**src/rtl/pipelined_adder_pkg.sv**
```systemverilog
// Shared types and helpers for the pipelined adder/subtractor.
package pipelined_adder_pkg;

    typedef enum logic {
        OP_ADD = 1'b0,
        OP_SUB = 1'b1
    } op_t;

    // Per-stage control slot. The partial sum and the skewed operand
    // remainders sit beside it in each stage because their widths depend
    // on the stage index.
    typedef struct packed {
        logic valid;
        logic carry;
    } stage_t;

    function automatic int unsigned chunk_w(input int unsigned width, input int unsigned stages);
        return (stages == 0) ? width : width / stages;
    endfunction

endpackage

```
**src/rtl/adder_chunk.sv**
```systemverilog
// Combinational ripple-carry slice built from per-bit full-adder cells.
module adder_chunk #(
    parameter int unsigned W = 8
) (
    input  logic [W-1:0] a,
    input  logic [W-1:0] b,
    input  logic         ci,
    output logic [W-1:0] s,
    output logic         co,
    output logic         c_msb_in
);

    // ripple the carry through W full-adder cells, noting the carry into the top bit
    always_comb begin
        logic c;
        c        = ci;
        c_msb_in = ci;
        s        = '0;
        for (int unsigned k = 0; k < W; k++) begin
            if (k == W - 1) c_msb_in = c;
            s[k] = a[k] ^ b[k] ^ c;
            c    = (a[k] & b[k]) | (c & (a[k] ^ b[k]));
        end
        co = c;
    end

endmodule

```
**src/rtl/pipelined_adder.sv**
```systemverilog
// Pipelined ripple-carry adder/subtractor with valid/ready on both sides.
// One CHUNK-wide slice per stage; carry is registered between stages and
// the not-yet-consumed operand bits travel forward with each beat.
// Optional feature: define PIPELINED_ADDER_OVF_EN to add the signed
// overflow output ovf.
module pipelined_adder
    import pipelined_adder_pkg::*;
#(
    parameter int unsigned WIDTH  = 32,
    parameter int unsigned STAGES = 4
) (
    input  logic             clk,
    input  logic             rst_n,
    input  logic             in_valid,
    output logic             in_ready,
    input  logic [WIDTH-1:0] a,
    input  logic [WIDTH-1:0] b,
    input  logic             cin,
    input  logic             sub,
    output logic             out_valid,
    input  logic             out_ready,
    output logic [WIDTH-1:0] sum,
    output logic             cout
`ifdef PIPELINED_ADDER_OVF_EN
    ,
    output logic             ovf
`endif
);

    localparam int unsigned CHUNK = chunk_w(WIDTH, STAGES);

    if (STAGES == 0 || (WIDTH % STAGES) != 0) begin : g_param_check
        $error("pipelined_adder: WIDTH must be a multiple of STAGES and STAGES >= 1");
    end

    op_t               op;
    logic [WIDTH-1:0]  b_eff;
    logic              c_eff;
    logic [STAGES-1:0] vld;
    logic [STAGES:0]   adv;
    logic [STAGES-1:0] c_msb;
    logic              unused_c_msb;

    assign op    = sub ? OP_SUB : OP_ADD;
    assign b_eff = (op == OP_SUB) ? ~b : b;
    assign c_eff = (op == OP_SUB) ? 1'b1 : cin;

    // Only the top slice's MSB carry matters, and only for overflow.
    assign unused_c_msb = ^c_msb;

    // advance chain: a stage moves when it is empty or its successor moves
    always_comb begin
        adv         = '0;
        adv[STAGES] = out_ready;
        for (int unsigned k = STAGES; k > 0; k--) begin
            adv[k-1] = !vld[k-1] || adv[k];
        end
    end

    assign in_ready = adv[0];

    for (genvar i = 0; i < STAGES; i++) begin : g_stage
        localparam int unsigned SW = WIDTH - CHUNK * i;

        logic                   up_valid;
        logic [SW-1:0]          up_a;
        logic [SW-1:0]          up_b;
        logic                   up_c;
        logic [CHUNK-1:0]       s;
        logic                   co;
        logic [(i+1)*CHUNK-1:0] nxt_sum;
        stage_t                 st;
        logic [(i+1)*CHUNK-1:0] ps;

        if (i == 0) begin : g_src
            assign up_valid = in_valid;
            assign up_a     = a;
            assign up_b     = b_eff;
            assign up_c     = c_eff;
            assign nxt_sum  = s;
        end else begin : g_src
            assign up_valid = g_stage[i-1].st.valid;
            assign up_a     = g_stage[i-1].g_skew.rem_a;
            assign up_b     = g_stage[i-1].g_skew.rem_b;
            assign up_c     = g_stage[i-1].st.carry;
            assign nxt_sum  = {s, g_stage[i-1].ps};
        end

        adder_chunk #(.W(CHUNK)) u_chunk (
            .a        (up_a[CHUNK-1:0]),
            .b        (up_b[CHUNK-1:0]),
            .ci       (up_c),
            .s        (s),
            .co       (co),
            .c_msb_in (c_msb[i])
        );

        assign vld[i] = st.valid;

        // stage slot: valid follows upstream on advance; data loads only for a real beat
        always_ff @(posedge clk or negedge rst_n) begin
            if (!rst_n) begin
                st <= '0;
                ps <= '0;
            end else if (adv[i]) begin
                st.valid <= up_valid;
                if (up_valid) begin
                    st.carry <= co;
                    ps       <= nxt_sum;
                end
            end
        end

        if (i < STAGES - 1) begin : g_skew
            logic [SW-CHUNK-1:0] rem_a;
            logic [SW-CHUNK-1:0] rem_b;

            // carry the unconsumed operand bits forward with the beat
            always_ff @(posedge clk or negedge rst_n) begin
                if (!rst_n) begin
                    rem_a <= '0;
                    rem_b <= '0;
                end else if (adv[i] && up_valid) begin
                    rem_a <= up_a[SW-1:CHUNK];
                    rem_b <= up_b[SW-1:CHUNK];
                end
            end
        end
    end

    assign out_valid = vld[STAGES-1];
    assign sum       = g_stage[STAGES-1].ps;
    assign cout      = g_stage[STAGES-1].st.carry;

`ifdef PIPELINED_ADDER_OVF_EN
    // signed overflow captured alongside the last slice's sum
    always_ff @(posedge clk or negedge rst_n) begin
        if (!rst_n) begin
            ovf <= 1'b0;
        end else if (adv[STAGES-1] && g_stage[STAGES-1].up_valid) begin
            ovf <= c_msb[STAGES-1] ^ g_stage[STAGES-1].co;
        end
    end
`endif

endmodule

```
**config.mk**
```make
export PLATFORM = asap7
export DESIGN_NAME = pipelined_adder
export DESIGN_NICKNAME = d
export VERILOG_FILES = /design/src/rtl/pipelined_adder_pkg.sv /design/src/rtl/adder_chunk.sv /design/src/rtl/pipelined_adder.sv
export SDC_FILE = /design/constraint.sdc
export NUM_CORES = 1
export LEC_CHECK = 0
export ABC_AREA = 1
export BUFFER_PORTS_ARGS = -buffer_cell BUFx2_ASAP7_75t_R
export CORE_ASPECT_RATIO = 0.9
export CORE_MARGIN = 1.5
export CORE_UTILIZATION = 35
export CORNER = TC
export CTS_BUF_LIST = BUFx8_ASAP7_75t_R
export DETAILED_ROUTE_END_ITERATION = 10
export PLACE_DENSITY_LB_ADDON = 0.25
export SLEW_MARGIN = 20
export SYNTH_ARGS = -nofsm -noshare
export SYNTH_HDL_FRONTEND = slang
export SYNTH_HIERARCHICAL = 1
export SYNTH_MINIMUM_KEEP_SIZE = 0
export SYNTH_SLANG_ARGS = --single-unit
```
**constraint.sdc**
```tcl
# times in ps, capacitances in fF
create_clock -name clk -period 537 [get_ports clk]
set_clock_uncertainty 20 [all_clocks]
set_input_delay 53.7 -clock clk [delete_from_list [all_inputs] [get_ports clk]]
set_output_delay 53.7 -clock clk [all_outputs]
set_load 0.5 [all_outputs]
```
**asap7_excerpts/config.mk**
```make
# Excerpt of asap7/config.mk
# A value set with ?= is a default, which the design's own settings replace.
export DONT_USE_CELLS          = *x1p*_ASAP7* *xp*_ASAP7*
export DONT_USE_CELLS          += SDF* ICG*
export IO_PLACER_H             ?= M4
export IO_PLACER_V             ?= M5
export PLACE_DENSITY ?= 0.60
export MIN_ROUTING_LAYER       ?= M2
export MIN_CLK_ROUTING_LAYER   ?= M4
export MAX_ROUTING_LAYER       ?= M7
```
**asap7_excerpts/tech.lef**
```lef
# Excerpt of asap7/lef/asap7_tech_1x_201209.lef
LAYER M2
  TYPE ROUTING ;
  DIRECTION HORIZONTAL ;
  WIDTH 0.018 ;
  PITCH 0.045 0.036 ;
END M2
LAYER M3
  TYPE ROUTING ;
  DIRECTION VERTICAL ;
  PITCH 0.036 ;
  WIDTH 0.018 ;
END M3
LAYER M4
  TYPE ROUTING ;
  DIRECTION HORIZONTAL ;
  PITCH 0.048 ;
  WIDTH 0.024 ;
END M4
LAYER M5
  TYPE ROUTING ;
  DIRECTION VERTICAL ;
  PITCH 0.048 ;
  WIDTH 0.024 ;
END M5
LAYER M6
  TYPE ROUTING ;
  DIRECTION HORIZONTAL ;
  PITCH 0.064 ;
  WIDTH 0.032 ;
END M6
LAYER M7
  TYPE ROUTING ;
  DIRECTION VERTICAL ;
  PITCH 0.064 ;
  WIDTH 0.032 ;
  TYPE ROUTING ;
  DIRECTION VERTICAL ;
END M7
# Excerpt of asap7/lef/asap7sc7p5t_28_R_1x_220121a.lef
SITE asap7sc7p5t
  CLASS CORE ;
  SIZE 0.054 BY 0.270 ;
END asap7sc7p5t
```
**asap7_excerpts/setRC.tcl**
```tcl
# Excerpt of asap7/setRC.tcl
# Resistance in kohm and capacitance in fF, per um of wire. Final timing uses extracted values instead.
set_layer_rc -layer M2 -resistance 4.62311E-02 -capacitance 1.84542E-01
set_layer_rc -layer M3 -resistance 3.63251E-02 -capacitance 1.53955E-01
set_layer_rc -layer M4 -resistance 2.03083E-02 -capacitance 1.89434E-01
set_layer_rc -layer M5 -resistance 1.93005E-02 -capacitance 1.71593E-01
set_layer_rc -layer M6 -resistance 1.18619E-02 -capacitance 1.76146E-01
set_layer_rc -layer M7 -resistance 1.25311E-02 -capacitance 1.47030E-01
set_wire_rc -signal -resistance 3.23151E-02 -capacitance 1.73323E-01
set_wire_rc -clock -resistance 5.13971E-02 -capacitance 1.44549E-01
```
**asap7_excerpts/cells.lib**
```liberty
/* Excerpt of the cell library that the flow read, with its values unchanged. It holds, for a
   selection of cell families, the type with the most instances after synthesis of the first run. It
   also covers part of the worst setup path after layout of the first run. Some of that path's arcs
   have their delay table, with only the index points near the path's slews and loads. Of an arc's
   conditions, only those that set its delay on the path are kept. Further tables are examples, with
   their first few index points only. Units and nominal conditions, the same in each file, are given
   once. Other cells, attributes and tables are omitted. */
/* asap7/lib/NLDM/asap7sc7p5t_AO_RVT_TT_nldm_211120.lib.gz */
library (asap7sc7p5t_AO_RVT_TT_nldm_211120) {
  delay_model : table_lookup;
  capacitive_load_unit (1,ff);
  leakage_power_unit : "1pW";
  time_unit : "1ps";
  voltage_unit : "1V";
  nom_temperature : 25;
  nom_voltage : 0.7;
  operating_conditions (PVT_0P7V_25C) {
    process : 1;
    temperature : 25;
    voltage : 0.7;
  }
  lu_table_template (delay_template_7x7_x1) {
    variable_1 : input_net_transition;
    variable_2 : total_output_net_capacitance;
  }
  cell (AOI21x1_ASAP7_75t_R) {
    area : 0.11664;
    leakage_power () {
      value : 126.959;
    }
    pin (Y) {
      direction : output;
      function : "(!A1 * !B) + (!A2 * !B)";
      timing () {
        related_pin : "B";
        timing_sense : negative_unate;
        timing_type : combinational;
        when : "(A1 * !A2)";
        cell_rise (delay_template_7x7_x1) {
          index_1 ("10, 20, 40, 80");
          index_2 ("0.36, 0.72");
          values ( \
            "10.3047, 11.7541", \
            "13.0771, 14.8806", \
            "16.8376, 19.17", \
            "21.7051, 24.8988" \
          );
        }
      }
    }
    pin (A1) {
      direction : input;
      capacitance : 1.11252;
    }
    pin (A2) {
      direction : input;
      capacitance : 0.963289;
    }
    pin (B) {
      direction : input;
      capacitance : 1.13437;
    }
  }
}
/* asap7/lib/NLDM/asap7sc7p5t_INVBUF_RVT_TT_nldm_220122.lib.gz */
library (asap7sc7p5t_INVBUF_RVT_TT_nldm_211120) {
  lu_table_template (delay_template_7x7_x1) {
    variable_1 : input_net_transition;
    variable_2 : total_output_net_capacitance;
  }
  cell (INVx1_ASAP7_75t_R) {
    area : 0.04374;
    leakage_power () {
      value : 51.1588;
    }
    pin (Y) {
      direction : output;
      function : "!A";
    }
    pin (A) {
      direction : input;
      capacitance : 0.619928;
    }
  }
  cell (INVx3_ASAP7_75t_R) {
    area : 0.0729;
    pin (Y) {
      direction : output;
      function : "!A";
      timing () {
        related_pin : "A";
        timing_sense : negative_unate;
        timing_type : combinational;
        cell_fall (delay_template_7x7_x1) {
          index_1 ("40, 80");
          index_2 ("1.44, 2.88");
          values ( \
            "10.9016, 14.5221", \
            "14.0775, 19.1248" \
          );
        }
      }
    }
    pin (A) {
      direction : input;
      capacitance : 1.76686;
    }
  }
}
/* asap7/lib/NLDM/asap7sc7p5t_SEQ_RVT_TT_nldm_220123.lib */
library (asap7sc7p5t_SEQ_RVT_TT_nldm_220123) {
  lu_table_template (delay_template_7x7) {
    variable_1 : input_net_transition;
    variable_2 : total_output_net_capacitance;
  }
  power_lut_template (passive_power_template_7x1) {
    variable_1 : input_transition_time;
  }
  cell (DFFASRHQNx1_ASAP7_75t_R) {
    area : 0.37908;
    leakage_power () {
      value : 288.555;
    }
    pin (QN) {
      direction : output;
      function : "IQN";
      timing () {
        related_pin : "CLK";
        timing_sense : non_unate;
        timing_type : rising_edge;
        cell_rise (delay_template_7x7) {
          index_1 ("10, 20");
          index_2 ("0.72, 1.44, 2.88");
          values ( \
            "53.0107, 58.1956, 66.7304", \
            "56.3661, 61.5683, 70.0939" \
          );
        }
      }
    }
    pin (CLK) {
      direction : input;
      capacitance : 0.462899;
      internal_power () {
        when : "(!D * !RESETN * !SETN * !QN)";
        rise_power (passive_power_template_7x1) {
          index_1 ("5, 10");
          values ( \
            "0.267014, 0.264108" \
          );
        }
      }
    }
    pin (D) {
      direction : input;
      capacitance : 0.561679;
    }
    pin (RESETN) {
      direction : input;
      capacitance : 0.73979;
    }
    pin (SETN) {
      direction : input;
      capacitance : 1.07945;
    }
    ff (IQN,IQNN) {
      clear : "!SETN";
      clocked_on : "CLK";
      next_state : "!D";
      preset : "!RESETN";
    }
  }
}
/* asap7/lib/NLDM/asap7sc7p5t_SIMPLE_RVT_TT_nldm_211120.lib.gz */
library (asap7sc7p5t_SIMPLE_RVT_TT_nldm_211120) {
  lu_table_template (delay_template_7x7_x1) {
    variable_1 : input_net_transition;
    variable_2 : total_output_net_capacitance;
  }
  cell (FAx1_ASAP7_75t_R) {
    area : 0.20412;
    pin (CON) {
      direction : output;
      function : "(!A * !B) + (!A * !CI) + (!B * !CI)";
    }
    pin (SN) {
      direction : output;
      function : "(A * B * !CI) + (A * !B * CI) + (!A * B * CI) + (!A * !B * !CI)";
      timing () {
        related_pin : "CI";
        timing_sense : positive_unate;
        timing_type : combinational;
        when : "(!A * B)";
        cell_fall (delay_template_7x7_x1) {
          index_1 ("10, 20, 40");
          index_2 ("1.44, 2.88");
          values ( \
            "51.8179, 79.0035", \
            "54.6979, 82.2491", \
            "60.9557, 88.4718" \
          );
        }
      }
    }
    pin (A) {
      direction : input;
      capacitance : 1.82696;
    }
    pin (B) {
      direction : input;
      capacitance : 1.99671;
    }
    pin (CI) {
      direction : input;
      capacitance : 1.49446;
    }
  }
  cell (NAND2x1_ASAP7_75t_R) {
    area : 0.08748;
    leakage_power () {
      value : 91.2355;
    }
    pin (Y) {
      direction : output;
      function : "(!A) + (!B)";
    }
    pin (A) {
      direction : input;
      capacitance : 0.990183;
    }
    pin (B) {
      direction : input;
      capacitance : 0.990331;
    }
  }
  cell (NOR2x1_ASAP7_75t_R) {
    area : 0.08748;
    leakage_power () {
      value : 82.0628;
    }
    pin (Y) {
      direction : output;
      function : "(!A * !B)";
      timing () {
        related_pin : "A";
        timing_sense : negative_unate;
        timing_type : combinational;
        cell_fall (delay_template_7x7_x1) {
          index_1 ("5, 10, 20, 40");
          index_2 ("0.72, 1.44, 2.88");
          values ( \
            "8.83461, 11.2902, 16.0554", \
            "10.4794, 12.9493, 17.715", \
            "13.661, 16.4268, 21.2972", \
            "18.1092, 21.9899, 28.065" \
          );
        }
      }
    }
    pin (A) {
      direction : input;
      capacitance : 1.00136;
    }
    pin (B) {
      direction : input;
      capacitance : 1.01718;
    }
  }
}
```
* Word level (Yosys, flattened, before mapping)
Index checks and enable logic that the tools add are counted.
** Word-level totals
- Bits in registers :: 184
** Operators by class
- Muxes and demuxes :: 3
- Reduce and logical (&&, ||, !) cells :: 15
- Bitwise logic cells :: 161
** Operators by type and width (number)
- $and 1x1->1 :: 64
- $xor 1x1->1 :: 64
- $mux 32 :: 1
- $not 32->32 :: 1
- $or 1x1->1 :: 32
- $reduce_and 2->1 :: 4
- $logic_not 1->1 :: 4
- $logic_or 1x1->1 :: 4
- $logic_and 1x1->1 :: 3
- $mux 1 :: 2

* Longest topological paths before layout
Gate-level depths: netlist of the first run.
- Depth after elaboration :: 19
- Gate-level depth with buffers :: 21
- Depth with buffers taken out :: 19

* Modules after synthesis
Netlist of the first run, hierarchy kept.
** By module, submodules not included
- pipelined_adder :: instances 1, cells each 849, area each 130.593 um^2
- adder_chunk :: instances 4, cells each 24, area each 2.799 um^2

* Worst setup path after synthesis of the first run
OpenSTA, ideal clock, no wires.
- Kind :: input-to-reg
- Start :: in sub
- End :: reg g_stage[0].ps[7]
- Buffers on the path :: 2
- Data arrival time :: 535.4 ps
- Slack :: -38.8 ps
- Data required time :: 496.6 ps
- Cell stages on the path :: 21
- Cells stage by stage :: BUFx2 BUFx2 XOR2x2 FAx1 INVx3 FAx1 INVx3 FAx1 INVx3 FAx1 INVx3 FAx1 INVx3 FAx1 INVx3 FAx1 INVx3 FAx1 INVx3 NOR2x1 NOR2x1
** On the way
- Longest elaborated chain between the ends :: 18
** RTL lines
- start: declaration :: RTL line pipelined_adder.sv:19 : input logic sub,
- $mux 1 (*) :: RTL line pipelined_adder.sv:44 : assign op = sub ? OP_SUB : OP_ADD;
- $mux 32 (*) :: RTL line pipelined_adder.sv:45 : assign b_eff = (op == OP_SUB) ? ~b : b;
- named net b_eff[0] :: RTL line pipelined_adder.sv:37 : logic [WIDTH-1:0] b_eff;
- $xor 1x1->1 :: RTL line adder_chunk.sv:22 : c = (a[k] & b[k]) | (c & (a[k] ^ b[k]));
- $and 1x1->1 :: RTL line adder_chunk.sv:22
- $or 1x1->1 (*) :: RTL line adder_chunk.sv:22
- $and 1x1->1 (*) :: RTL line adder_chunk.sv:22
- $or 1x1->1 (*) :: RTL line adder_chunk.sv:22
- [... 5 more ...]
- $or 1x1->1 (*) :: RTL line adder_chunk.sv:22
- $and 1x1->1 (*) :: RTL line adder_chunk.sv:22
- $or 1x1->1 (*) :: RTL line adder_chunk.sv:22
- $and 1x1->1 (*) :: RTL line adder_chunk.sv:22
- $or 1x1->1 (*) :: RTL line adder_chunk.sv:22
- named net c_msb[0] :: RTL line pipelined_adder.sv:41 : logic [STAGES-1:0] c_msb;
- $xor 1x1->1 (*) :: RTL line adder_chunk.sv:21 : s[k] = a[k] ^ b[k] ^ c;
- named net g_stage[0].nxt_sum[7] :: RTL line pipelined_adder.sv:71 : logic [(i+1)*CHUNK-1:0] nxt_sum;
- end signal: assignment :: RTL line pipelined_adder.sv:109 : ps <= nxt_sum;
- end: declaration :: RTL line pipelined_adder.sv:73 : logic [(i+1)*CHUNK-1:0] ps;
The timed path passes the listed nets; every way through them passes the cells marked *.
A chain may end at the register's enable or synchronous reset.

* Worst setup path in the final report of the first run
- Start :: reg g_stage[0].g_skew.rem_b[0]
- End :: reg g_stage[1].ps[15]
** On the way
- Longest elaborated chain between the ends :: 16
** RTL lines
- start: declaration :: RTL line pipelined_adder.sv:116 : logic [SW-CHUNK-1:0] rem_b;
- start signal: assignment :: RTL line pipelined_adder.sv:125 : rem_b <= up_b[SW-1:CHUNK];
- $xor 1x1->1 :: RTL line adder_chunk.sv:22
- $and 1x1->1 :: RTL line adder_chunk.sv:22
- $or 1x1->1 (*) :: RTL line adder_chunk.sv:22
- $and 1x1->1 (*) :: RTL line adder_chunk.sv:22
- $or 1x1->1 (*) :: RTL line adder_chunk.sv:22
- $and 1x1->1 (*) :: RTL line adder_chunk.sv:22
- $or 1x1->1 (*) :: RTL line adder_chunk.sv:22
- $and 1x1->1 (*) :: RTL line adder_chunk.sv:22
- [... 2 more ...]
- $or 1x1->1 (*) :: RTL line adder_chunk.sv:22
- $and 1x1->1 (*) :: RTL line adder_chunk.sv:22
- $or 1x1->1 (*) :: RTL line adder_chunk.sv:22
- $and 1x1->1 (*) :: RTL line adder_chunk.sv:22
- $or 1x1->1 (*) :: RTL line adder_chunk.sv:22
- named net c_msb[1] :: RTL line pipelined_adder.sv:41
- $xor 1x1->1 (*) :: RTL line adder_chunk.sv:21
- named net g_stage[1].s[7] :: RTL line pipelined_adder.sv:69 : logic [CHUNK-1:0] s;
- end signal: assignment :: RTL line pipelined_adder.sv:109
- end: declaration :: RTL line pipelined_adder.sv:73
Marks and branches as above.

* The excerpt's cells in the synthesized netlist of the first run
** Cells by type
- DFFASRHQNx1 :: number 184, area of all instances 69.751 um^2
- INVx1 :: number 151, area of all instances 6.605 um^2
- NOR2x1 :: number 143, area of all instances 12.510 um^2
- AOI21x1 :: number 67, area of all instances 7.815 um^2
- INVx3 :: number 65, area of all instances 4.738 um^2
- NAND2x1 :: number 51, area of all instances 4.461 um^2
- FAx1 :: number 32, area of all instances 6.532 um^2
- types not in the excerpt (17) :: number 252, area of all instances 29.379 um^2
- total :: number 945, area of all instances 141.790 um^2

* Worst setup path after layout of the first run, arc by arc
With extracted wires. A load is pins plus wire; the timer also models wire resistance, so a delay can differ from the table's value at that load.
** Start of the path
- Kind :: reg-to-reg
- Launch clock arrival :: 65.3 ps
** Arc by arc
- DFFASRHQNx1 :: timing arc CLK->QN, edge in and out rise->rise, wire delay to the input 0.0 ps, slew at the input 19.1 ps, fanout 1, output load 1.23 fF, cell delay 59.7 ps, arrival at the output 125.0 ps
- INVx2 :: timing arc A->Y, edge in and out rise->fall, wire delay to the input 0.1 ps, slew at the input 24.0 ps, fanout 2, output load 2.82 fF, cell delay 13.6 ps, arrival at the output 138.6 ps
- FAx1 :: timing arc B->CON, edge in and out fall->rise, wire delay to the input 0.1 ps, slew at the input 15.1 ps, fanout 1, output load 1.81 fF, cell delay 32.4 ps, arrival at the output 171.2 ps
- INVx3 :: timing arc A->Y, edge in and out rise->fall, wire delay to the input 0.0 ps, slew at the input 51.0 ps, fanout 1, output load 1.61 fF, cell delay 12.2 ps, arrival at the output 183.4 ps
- FAx1 :: timing arc CI->CON, edge in and out fall->rise, wire delay to the input 0.1 ps, slew at the input 13.8 ps, fanout 1, output load 1.91 fF, cell delay 30.8 ps, arrival at the output 214.3 ps
- INVx3 :: timing arc A->Y, edge in and out rise->fall, wire delay to the input 0.1 ps, slew at the input 53.2 ps, fanout 1, output load 1.59 fF, cell delay 12.3 ps, arrival at the output 226.8 ps
- FAx1 :: timing arc CI->CON, edge in and out fall->rise, wire delay to the input 0.1 ps, slew at the input 14.1 ps, fanout 1, output load 2.00 fF, cell delay 31.5 ps, arrival at the output 258.4 ps
- INVx3 :: timing arc A->Y, edge in and out rise->fall, wire delay to the input 0.3 ps, slew at the input 54.4 ps, fanout 1, output load 1.54 fF, cell delay 12.3 ps, arrival at the output 270.9 ps
- FAx1 :: timing arc CI->CON, edge in and out fall->rise, wire delay to the input 0.1 ps, slew at the input 14.0 ps, fanout 1, output load 1.81 fF, cell delay 30.1 ps, arrival at the output 301.1 ps
- INVx3 :: timing arc A->Y, edge in and out rise->fall, wire delay to the input 0.0 ps, slew at the input 52.5 ps, fanout 1, output load 1.60 fF, cell delay 12.3 ps, arrival at the output 313.4 ps
- FAx1 :: timing arc CI->CON, edge in and out fall->rise, wire delay to the input 0.2 ps, slew at the input 14.1 ps, fanout 1, output load 1.79 fF, cell delay 29.9 ps, arrival at the output 343.5 ps
- INVx3 :: timing arc A->Y, edge in and out rise->fall, wire delay to the input 0.1 ps, slew at the input 51.3 ps, fanout 1, output load 1.60 fF, cell delay 12.2 ps, arrival at the output 355.8 ps
- FAx1 :: timing arc CI->CON, edge in and out fall->rise, wire delay to the input 0.1 ps, slew at the input 13.9 ps, fanout 1, output load 1.81 fF, cell delay 30.0 ps, arrival at the output 385.9 ps
- INVx3 :: timing arc A->Y, edge in and out rise->fall, wire delay to the input 0.1 ps, slew at the input 51.2 ps, fanout 1, output load 1.60 fF, cell delay 12.2 ps, arrival at the output 398.2 ps
- FAx1 :: timing arc CI->CON, edge in and out fall->rise, wire delay to the input 0.1 ps, slew at the input 13.9 ps, fanout 1, output load 1.79 fF, cell delay 29.8 ps, arrival at the output 428.1 ps
- INVx3 :: timing arc A->Y, edge in and out rise->fall, wire delay to the input 0.1 ps, slew at the input 52.4 ps, fanout 1, output load 1.57 fF, cell delay 12.2 ps, arrival at the output 440.5 ps
- FAx1 :: timing arc CI->SN, edge in and out fall->fall, wire delay to the input 0.1 ps, slew at the input 13.9 ps, fanout 1, output load 1.83 fF, cell delay 60.2 ps, arrival at the output 500.7 ps
- INVx3 :: timing arc A->Y, edge in and out fall->rise, wire delay to the input 0.1 ps, slew at the input 58.2 ps, fanout 1, output load 1.05 fF, cell delay 13.7 ps, arrival at the output 514.5 ps
- NOR2x1 :: timing arc A->Y, edge in and out rise->fall, wire delay to the input 0.0 ps, slew at the input 15.5 ps, fanout 1, output load 1.20 fF, cell delay 13.9 ps, arrival at the output 528.5 ps
- AOI21x1 :: timing arc B->Y, edge in and out fall->rise, wire delay to the input 0.1 ps, slew at the input 21.6 ps, fanout 1, output load 0.69 fF, cell delay 15.1 ps, arrival at the output 543.6 ps
** End of the path
- Data arrival time :: 543.7 ps
- Data required time :: 562.0 ps
- Slack :: 18.4 ps

==> flow_summary_export.csv, run 1 <==
group,metric,value,unit
synthesis,ys_ff_latch,184,
timing,worst_pin_slew,214,ps
drt,wl_m3,968,um
synthesis,synth_area_leaders,"DFFASRHQNx1 (49%), NOR2x1 (8.8%), AOI21x1 (5.5%)",
timing,setup_viol,0,
setup_path,crit_path_start_kind,"flop",
synthesis,yosysSeqAreaShare,0.492,
setup_path,setup.worst_path.class,"flop to flop",
die,die_h,22.1,um
synthesis,yosysMostFrequentCell,"DFFASRHQNx1",
setup_path,worst_r2r_startpoint,"g_stage[0].g_skew.rem_b[0]",
pwr,sw_frac_of_total,0.386,
synthesis,synth.distinct_cells,24,
drt,num_vias,7816,
global_routing,gr-usage-all-layers,0.0556,
drt,drt_iter0_markers,195,
pwr,power_density,9980,nW/um^2
timing,timing.fmax,1930,MHz
die,core-area,400,sq um
place,gp_congestion,0.532,
synthesis,syn_area,142,sq um
pwr,ir_worst_vdd,2.85,mV
timing,hold_violations,0,
drt,m4WireLength,186,um
finish,design_area,165,sq um
setup_path,setup.worst_path.end_class,"flop",
clock_network,clk_pin_slew,20,ps
setup_path,r2r_slack,18,ps
global_routing,grt_pass1_vias,7124,
drt,wl_m2,1.12,mm
hold_path,holdPathEnd,"g_stage[0].g_skew.rem_a[14]",
die,fp-row-count,70,
pwr,p_leak,96.1,nW
die,die_w,24.2,um
global_routing,grt_pass1_wl,3.85,mm
clock_network,clk_latency,65,ps
setup_path,cp_max_fo,2,
die,io_pins,105,
clock_network,cts_setup_buffers,0,
timing,rsz0062_at_grt,"true",
pwr,combinationalPowerShare,0.429,
synthesis,syn_avg_cell_area,0.150,sq um
synthesis,syn-instance-count,945,
finish,nets,1346,
place,io_buffers,104,
setup_path,r2r-end,"g_stage[1].ps[15]",
clock_network,cts_made_buffers,17,
synthesis,synth.top_cells.by_count,"DFFASRHQNx1 (184), INVx1 (151), NOR2x1 (143)",
pwr,clkPwrFrac,0.159,
clock_network,clock_sink_count,184,
die,start_util,0.354,
timing,timing.final.crit_period,519,ps
finish,area_growth,16.5,%
timing,fin_hold_ws,4.60,ps
hold_path,hp-class,"input pin to flop",
synthesis,ys.flop_type,"DFFASRHQNx1",
timing,setup_tns,0,ps
clock_network,max-clock-path-buffers,2,
status,status,"complete, no violations",
pwr,intPower,0.00101,W
setup_path,critPathRequiredTime,562,ps
drt,drtAntennaViolNets,0,
setup_path,critical_path_arrival,544,ps
drt,wire_per_inst,1.69,um
place,dpl-instance-area,159,sq um
finish,register_area,69.8,sq um
timing,slew_headroom,0.331,
global_routing,gr-total-overflow,0,
synthesis,ys_async_sr_fraction,1.00,
place,place_hpwl,1.76,mm
timing,fin_crit_sh,0.966,
pwr,finalPower,0.00165,W
pwr,p_switching,0.000636,W
finish,fill_cells,2037,
hold_path,whs_path_depth,4,
setup_path,r2r_cells,19,
global_routing,grt_max_degree,81,
clock_network,clockRootBuffer,"BUFx8",
hold_path,holdCritStartpoint,"a[22]",
timing,slew_violations,0,
die,die_area,535,sq um
job,drv_cap,0,
synthesis,yosys_warnings,36,
finish,drive_above_1_share,0.270,
finish,n_antenna_cell,0,
drt,drc,0,
drt,routed_via_density,5.60,
finish,multi_input_area,56.1,sq um
drt,wirelength,2.36,mm
synthesis,yosys.area.top_type,"DFFASRHQNx1",
synthesis,synth_top_cell_area_share,0.492,
clock_network,h-tree-depth,4,
clock_network,tritoncts,"done",
drt,first_pass_iters,3,
pwr,p_seq_frac,0.413,
through the flow:
stage                     cells  setup WS [ps]   util
final                      1396           18.4  0.413
after floorplan            1128          -18.3      -
after CTS                  1394           13.0  0.412
after global routing       1396          -6.22  0.413
after detailed placement   1338          -47.7  0.397
after global placement     1338          -46.2  0.397
critical path: stages, from the launching register on:
cell and delay (ps):
DFFASRHQNx1 60, INVx2 14, FAx1 32, INVx3 12
FAx1 31, INVx3 12, FAx1 31, INVx3 12
FAx1 30, INVx3 12, FAx1 30, INVx3 12
FAx1 30, INVx3 12, FAx1 30, INVx3 12
FAx1 60, INVx3 14, NOR2x1 14, AOI21x1 15
power by group through the flow:
stage	clock (W)	combinational (W)	sequential, W
2_1_floorplan	0	0.000610	0.000677
3_3_place_gp	0	0.000710	0.000692
3_5_place_dp	0	0.000712	0.000692
4_1_cts	0.000268	0.000717	0.000682
5_1_grt	0.000280	0.000758	0.000690
6_report	0.000261	0.000706	0.000680
area by class of cell:
class / count / share of cell area
clock buffer: 17 / 0.0180
clock inverter: 14 / 0.00626
inverter: 217 / 0.0693
multi-input combinational: 494 / 0.340
sequential: 184 / 0.422
tap: 140 / 0.0247
tie: 184 / 0.0487
timing repair buffer: 146 / 0.0711
worst max path at each step:
stage               slack, ps  cells past startpoint                 to                        from
global placement          -46                     18   g_stage[0].ps[7]                         sub
floorplan                 -18                     21   g_stage[0].ps[7]                         sub
finish                     18                     19  g_stage[1].ps[15]  g_stage[0].g_skew.rem_b[0]
global route               -6                     18            sum[31]  g_stage[2].g_skew.rem_b[0]
detailed placement        -48                     18   g_stage[0].ps[7]                         sub
CTS                        13                     19  g_stage[1].ps[15]  g_stage[0].g_skew.rem_a[0]
cell families (layout without fill, tap and decap cells):
family,after synthesis,count (layout),synth area share
AO/OA/AOI/OAI,185,185,0.138
XOR/XNOR,32,32,0.0362
buffers and inverters,266,394,0.112
flip-flops,184,184,0.492
adder cells (fa/ha/maj),32,32,0.0461
AND/OR/NAND/NOR,245,245,0.176
other,1,184,0.000308
cells in the final DEF, fill, tap and decap left out:
cell	n
BUFx24	1
INVx4	1
INVx3	69
INVx1	149
INVx6	1
BUFx10	1
NAND3x2	2
NAND3x1	7
TIEHIx1	184
AOI21x1	67
BUFx6f	6
INVx2	9
NOR2x2	25
NOR3x2	1
NOR2x1	143
NAND2x2	15
INVx5	2
AO21x2	1
XOR2x2	32
BUFx8	17
NAND2x1	51
FAx1	32
BUFx5	1
DFFASRHQNx1	184
BUFx2	128
OR2x2	1
OA21x2	17
OAI21x1	41
BUFx3	9
AO21x1	59
metal layers:
metal,track usage,part of all wire
M7,0,0
M6,0,0
M5,0.0163,0.036
M4,0.0213,0.079
M3,0.0889,0.41
M2,0.151,0.47
registers in the layout (all words and copies together) (netlist names):
signal and count:
g_stage.g_skew.rem_a 48, cout 1, g_stage.g_skew.rem_b 48, g_stage.up_c 3
g_stage.ps 48, out_valid 1, sum 32, g_stage.up_valid 3
timing repair:
| action | in CTS | in global routing |
|---|---|---|
| hold endpoints to repair | 61 | 1 |
| endpoints found under the setup margin | 0 | 2 |
| hold buffers | 25 | 1 |
| gates resized for setup | 0 | 3 |
No activity file was read; power rests on OpenSTA's default activity.
==> run 2: changes to the inputs <==
Clock period 537 ps to 510 ps, I/O delays scaled along.
==> run 2 against run 1 <==
  * The flow now finishes with violations (setup timing)
  * Sequential power grew 5.0%
  * Sequential share of layout area shrank 0.67 points
  * Cell count grew 2.0%
  * Critical path depth is the same
  * First-iteration DRC count shrank 15%
  * Non-clock buffer count grew 27
  * Sequential cell count is the same
  * Register-to-register slack lost 34 ps
  * Power grew 7.3%
  * Maximum frequency shrank 1.4%
  * Largest power group unchanged
==> flow_summary_export.csv, run 2 (same netlist as run 1, synthesis figures left out) <==
group,metric,value,unit
status,status,"finished with violations",
status,violations,"setup timing",
clock_network,tritoncts,"done",
drt,wl_m3,1.01,mm
drt,drt_iter0_markers,166,
setup_path,crit_chain,"INVx2 > FAx1 > INVx3 > FAx1 > INVx3 > FAx1 > INVx3 > FAx1 > INVx3 > FAx1 > INVx3 > FAx1 > INVx3 > FAx1 > INVx3 > FAx1 > INVx3 > NOR2x1 > AOI21x1",
drt,first_pass_iters,3,
finish,design_area,168,sq um
clock_network,cts_made_buffers,17,
timing,hold_violations,0,
timing,slew_headroom,0.286,
clock_network,max-clock-path-buffers,2,
drt,wirelength,2.41,mm
timing,rsz0062_at_grt,"true",
finish,multi_input_area,56.1,sq um
drt,drc,0,
finish,register_area,69.8,sq um
setup_path,slowest_stage,"FAx1",
die,start_util,0.354,
pwr,power_density,10500,nW/um^2
clock_network,h-tree-depth,4,
setup_path,crit_family,"adder cells",
pwr,p_leak,98.5,nW
setup_path,critical_path_arrival,547,ps
timing,timing.fmax,1900,MHz
timing,fin_crit_sh,1.03,
global_routing,gr-total-overflow,0,
setup_path,setup.worst_path.end_class,"flop",
timing,slew_violations,0,
die,io_pins,105,
die,core-area,400,sq um
job,drv_cap,0,
place,place_hpwl,1.78,mm
global_routing,grt_pass1_wl,3.94,mm
hold_path,hp-class,"input pin to flop",
die,die_h,22.1,um
clock_network,clock_sink_count,184,
drt,wire_per_inst,1.70,um
finish,final_cell_mix,"DFFASRHQNx1 (184), TIEHIx1 (184), INVx1 (149), BUFx2 (145), NOR2x1 (143)",
setup_path,cp_max_fo,2,
timing,worst_slack,-16.1,ps
place,dpl-instance-area,160,sq um
setup_path,setup.worst_path.class,"flop to flop",
drt,drtAntennaViolNets,0,
clock_network,clk_latency,67,ps
drt,wl_m2,1.15,mm
die,die_area,535,sq um
finish,nets,1373,
finish,n_antenna_cell,0,
finish,drive_above_1_share,0.286,
pwr,ir_worst_vdd,2.79,mV
die,fp-row-count,70,
clock_network,clk_pin_slew,19,ps
clock_network,clockRootBuffer,"BUFx8",
timing,setup_viol,3,
drt,m4WireLength,170,um
finish,top_regs,"g_stage.g_skew.rem_a: 48 flops, g_stage.g_skew.rem_b: 48 flops, g_stage.ps: 48 flops",
global_routing,gr-usage-all-layers,0.0573,
finish,fill_cells,2052,
setup_path,slowest_delay,61,ps
drt,num_vias,7964,
setup_path,critPathRequiredTime,531,ps
clock_network,cts_setup_buffers,0,
setup_path,crit_path_start_kind,"flop",
finish,final_util,0.420,
timing,worst_pin_slew,228,ps
timing,timing.final.crit_period,526,ps
drt,routed_via_density,5.59,
setup_path,cp_num_buf_inv,9,
place,io_buffers,104,
die,die_w,24.2,um
global_routing,grt_max_degree,80,
finish,area_growth,18.4,%
global_routing,grt_pass1_vias,7603,
place,gp_congestion,0.522,
==> run 2: routing by layer <==
metal  up-vias  GRT usage  share of wire
M2        4426      0.153           0.48
M3         288     0.0963           0.42
M5           0     0.0172          0.035
M7           -          0              0
M6           0          0              0
M1        3175          -              -
M4          75     0.0183          0.070
==> run 2: cell type report <==
cell class / count / area share
Clock inverter: 14 / 0.00973
Sequential cell: 184 / 0.415
Clock buffer: 18 / 0.0188
Tie cell: 184 / 0.0479
Tap cell: 140 / 0.0243
Multi-Input combinational cell: 494 / 0.334
Inverter: 217 / 0.0683
Timing Repair Buffer: 173 / 0.0812
==> run 2: worst paths after layout <==
path / slack, ps / cells past startpoint / endpoint / from
min in group asynchronous: 6 / 3 / g_stage[0].g_skew.rem_b[3] / rst_n
hold / removal: 3 / 4 / g_stage[0].g_skew.rem_a[0] / a[8]
setup reg to reg: -16 / 19 / g_stage[1].ps[15] / g_stage[0].g_skew.rem_b[0]
max in group asynchronous: 332 / 4 / g_stage[2].g_skew.rem_b[1] / rst_n
hold reg to reg: 31 / 1 / g_stage[1].g_skew.rem_a[12] / g_stage[0].g_skew.rem_a[20]
setup / recovery: -16 / 19 / g_stage[1].ps[15] / g_stage[0].g_skew.rem_b[0]
==> run 2: metrics by stage <==
stage                     setup slack (ps)  setup TNS, ps  std cells  hold slack, ps  total power [W]
after CTS                            -16.8          -36.2       1422           0.257          0.00179
final                                -16.1          -26.2       1424            2.89          0.00177
after detailed placement             -65.8           -142       1349            36.0          0.00149
after global routing                 -32.2          -82.9       1424          0.0666          0.00185
after floorplan                      -42.6          -42.6       1128            9.84          0.00136
after global placement               -62.9           -119       1349            35.9          0.00149
==> run 2: timing repair <==
| item | CTS | global route |
|---|---|---|
| hold endpoints to repair | 59 | 2 |
| hold buffers | 41 | 2 |
| endpoints found under the setup margin | 3 | 4 |
| pin swaps | 0 | 7 |
| gates resized for setup | 3 | 1 |
| gates cloned | 0 | 0 |
==> run 2: power breakdown <==
group	internal, W	total, W	switching, W
clock	0.000133	0.000294	0.000161
combinational	0.000329	0.000761	0.000432
sequential	0.000623	0.000714	0.0000912
total	0.00108	0.00177	0.000684
==> run 2: worst min-delay path: cells and delay by family <==
kind,cells,cell delay (ps)
buffers and inverters,2,33
and+or+nand+nor,2,19
==> run 3: changes to the inputs <==
Settings changed: BUFFER_PORTS_ARGS -buffer_cell BUFx2_ASAP7_75t_R to default, CORE_MARGIN 1.5 to 1, DONT_BUFFER_PORTS from default to 1.
==> run 3 against run 2 <==
  * The run still ends with setup timing unresolved
  * Design area decreased by 0.65%
  * Setup slack better by 7.1 ps
  * Global-route usage up 0.66 points
  * Register-to-register slack gained 7 ps
  * Count of clock-buffer cells in the layout grew 1
  * Utilization fell by 0.27 points
  * Maximum frequency up 1.4%
  * Critical path depth stayed put
  * Sequential cell count did not move
  * First-iteration DRC count is 13% higher
  * Cell count is 1.5% lower
  * Clock power about the same
  * Critical path type unchanged
==> flow_summary_export.csv, run 3 (same netlist as run 1, synthesis figures left out) <==
group,metric,value,unit
finish,final_util,0.417,
finish,top_regs,"g_stage.g_skew.rem_a: 48 flops, g_stage.g_skew.rem_b: 48 flops, g_stage.ps: 48 flops",
setup_path,worst-path-stages,19,
timing,slew_headroom,0.458,
timing,fin_crit_sh,1.02,
pwr,power_density,10400,nW/um^2
setup_path,slowest_delay,60,ps
clock_network,tritoncts,"done",
setup_path,cp_max_fo,2,
clock_network,h-tree-depth,4,
place,place_inst,1235,
place,gp_congestion,0.525,
setup_path,setup.worst_path.end_class,"flop",
hold_path,hp-class,"input pin to flop",
clock_network,clk_pin_slew,21,ps
timing,rsz0062_at_grt,"true",
status,status,"finished with violations",
pwr,sw_frac_of_total,0.387,
drt,first_pass_iters,3,
clock_network,clock_sink_count,184,
clock_network,cts_made_buffers,17,
job,drv_cap,0,
die,fp-row-count,70,
timing,hold_violations,0,
global_routing,gr-usage-all-layers,0.0639,
global_routing,grt_pass1_wl,4.04,mm
global_routing,gr-total-overflow,0,
clock_network,clk_latency,66,ps
setup_path,slowest_stage,"DFFASRHQNx1",
drt,wire_per_inst,1.74,um
finish,n_antenna_cell,0,
setup_path,crit_chain,"INVx2 > FAx1 > INVx3 > FAx1 > INVx3 > FAx1 > INVx3 > FAx1 > INVx3 > FAx1 > INVx3 > FAx1 > INVx3 > FAx1 > INVx3 > FAx1 > INVx3 > NOR2x1 > AOI21x1",
setup_path,critPathRequiredTime,534,ps
finish,final_cell_mix,"DFFASRHQNx1 (184), TIEHIx1 (184), INVx1 (151), NOR2x1 (143), BUFx2 (131)",
timing,timing.fmax,1930,MHz
setup_path,cp_num_buf_inv,9,
die,io_pins,105,
pwr,intPower,0.00107,W
drt,routed_via_density,5.75,
clock_network,clockRootBuffer,"BUFx8",
drt,wirelength,2.44,mm
drt,drt_iter0_markers,188,
global_routing,grt_pass1_vias,7721,
drt,drtAntennaViolNets,0,
setup_path,critPathCapture,"g_stage[1].ps[15]",
die,die_area,490,sq um
finish,design_area,167,sq um
global_routing,grt_max_degree,185,
status,violations,"setup timing",
clock_network,max-clock-path-buffers,2,
timing,timing.final.crit_period,519,ps
finish,drive_above_1_share,0.272,
clock_network,cts_setup_buffers,0,
setup_path,r2r_cells,19,
drt,drc,0,
setup_path,r2r_slack,-9,ps
pwr,combinationalPowerShare,0.421,
setup_path,crit_path_start_kind,"flop",
place,io_buffers,0,
setup_path,setup.worst_path.class,"flop to flop",
drt,m4WireLength,180,um
die,die_w,23.2,um
pwr,ir_worst_vdd,2.73,mV
finish,nets,1352,
die,core-area,400,sq um
die,die_h,21.1,um
setup_path,crit_start,"g_stage[0].g_skew.rem_b[0]",
pwr,clkPwrFrac,0.168,
finish,area_growth,17.6,%
drt,wl_m3,1.03,mm
place,dp_slack,-52.3,ps
finish,final_cells,1403,
timing,setup_viol,2,
timing,worst_slack,-9.00,ps
die,start_util,0.354,
setup_path,worst_r2r_startpoint,"g_stage[0].g_skew.rem_b[0]",
place,place_hpwl,1.63,mm
drt,num_vias,8070,
drt,wl_m2,1.15,mm
pwr,p_leak,98.7,nW
setup_path,r2r-end,"g_stage[1].ps[15]",
setup_path,critical_path_arrival,543,ps
timing,fin_hold_ws,5.34,ps
pwr,p_switching,0.000674,W
timing,slew_violations,0,
pwr,p_seq_frac,0.410,
place,dpl-instance-area,151,sq um
setup_path,crit_family,"adder cells",
timing,worst_pin_slew,173,ps
## run 3: what timing repair did
| item | 4_1_cts | 5_1_grt |
|---|---|---|
| setup endpoints to repair | 3 | 4 |
| pin swaps | 0 | 3 |
| hold endpoints to repair | 244 | 15 |
| hold buffers | 131 | 2 |
## run 3: metrics by stage
| step | setup TNS (ps) | total power (W) |
|---|---|---|
| floorplan | -42.6 | 0.00136 |
| global placement | -66.5 | 0.00142 |
| detailed placement | -83.7 | 0.00143 |
| CTS | -20.6 | 0.00176 |
| global route | -75.8 | 0.00183 |
| finish | -10.9 | 0.00174 |
## run 3: worst min path at each step
stage | slack (ps) | endpoint | depth (start not counted) | startpoint
floorplan | 10 | cout | 0 | rst_n
global placement | 15 | g_stage[0].g_skew.rem_b[1] | 0 | rst_n
detailed placement | 14 | g_stage[0].g_skew.rem_b[3] | 0 | rst_n
CTS | 2 | g_stage[0].g_skew.rem_b[10] | 3 | sub
global route | 1 | g_stage[0].g_skew.rem_b[10] | 3 | sub
finish | 5 | g_stage[0].g_skew.rem_b[14] | 3 | sub
## run 3: final cells by class
cell class	instances	area [sq um]
repair buffers	152	13.0
clock buffers	19	3.32
flip-flops and latches	184	69.8
tie cells	184	8.05
multi-input cells	494	56.1
inverters	217	11.4
well taps	140	4.08
clock inverters	13	0.991
fillers	2024	233
## run 3: routing by layer
metal  part of all wire  track usage
M2                 0.47        0.173
M3                 0.42        0.107
M4                0.074       0.0207
M5                0.031       0.0174
M6                    0            0
M7                    0            0
## run 3: power groups by stage
stage / registers [W] / clock network [W] / logic [W]
finish: 0.000715 / 0.000293 / 0.000734
global route: 0.000725 / 0.000310 / 0.000790
CTS: 0.000718 / 0.000299 / 0.000743
detailed placement: 0.000728 / 0 / 0.000700
global placement: 0.000727 / 0 / 0.000697
floorplan: 0.000713 / 0 / 0.000643
## run 3: tightest hold or removal path, stage by stage
cell and delay [ps]:
XOR2x2 27, NAND3x1 17, NAND2x2 9
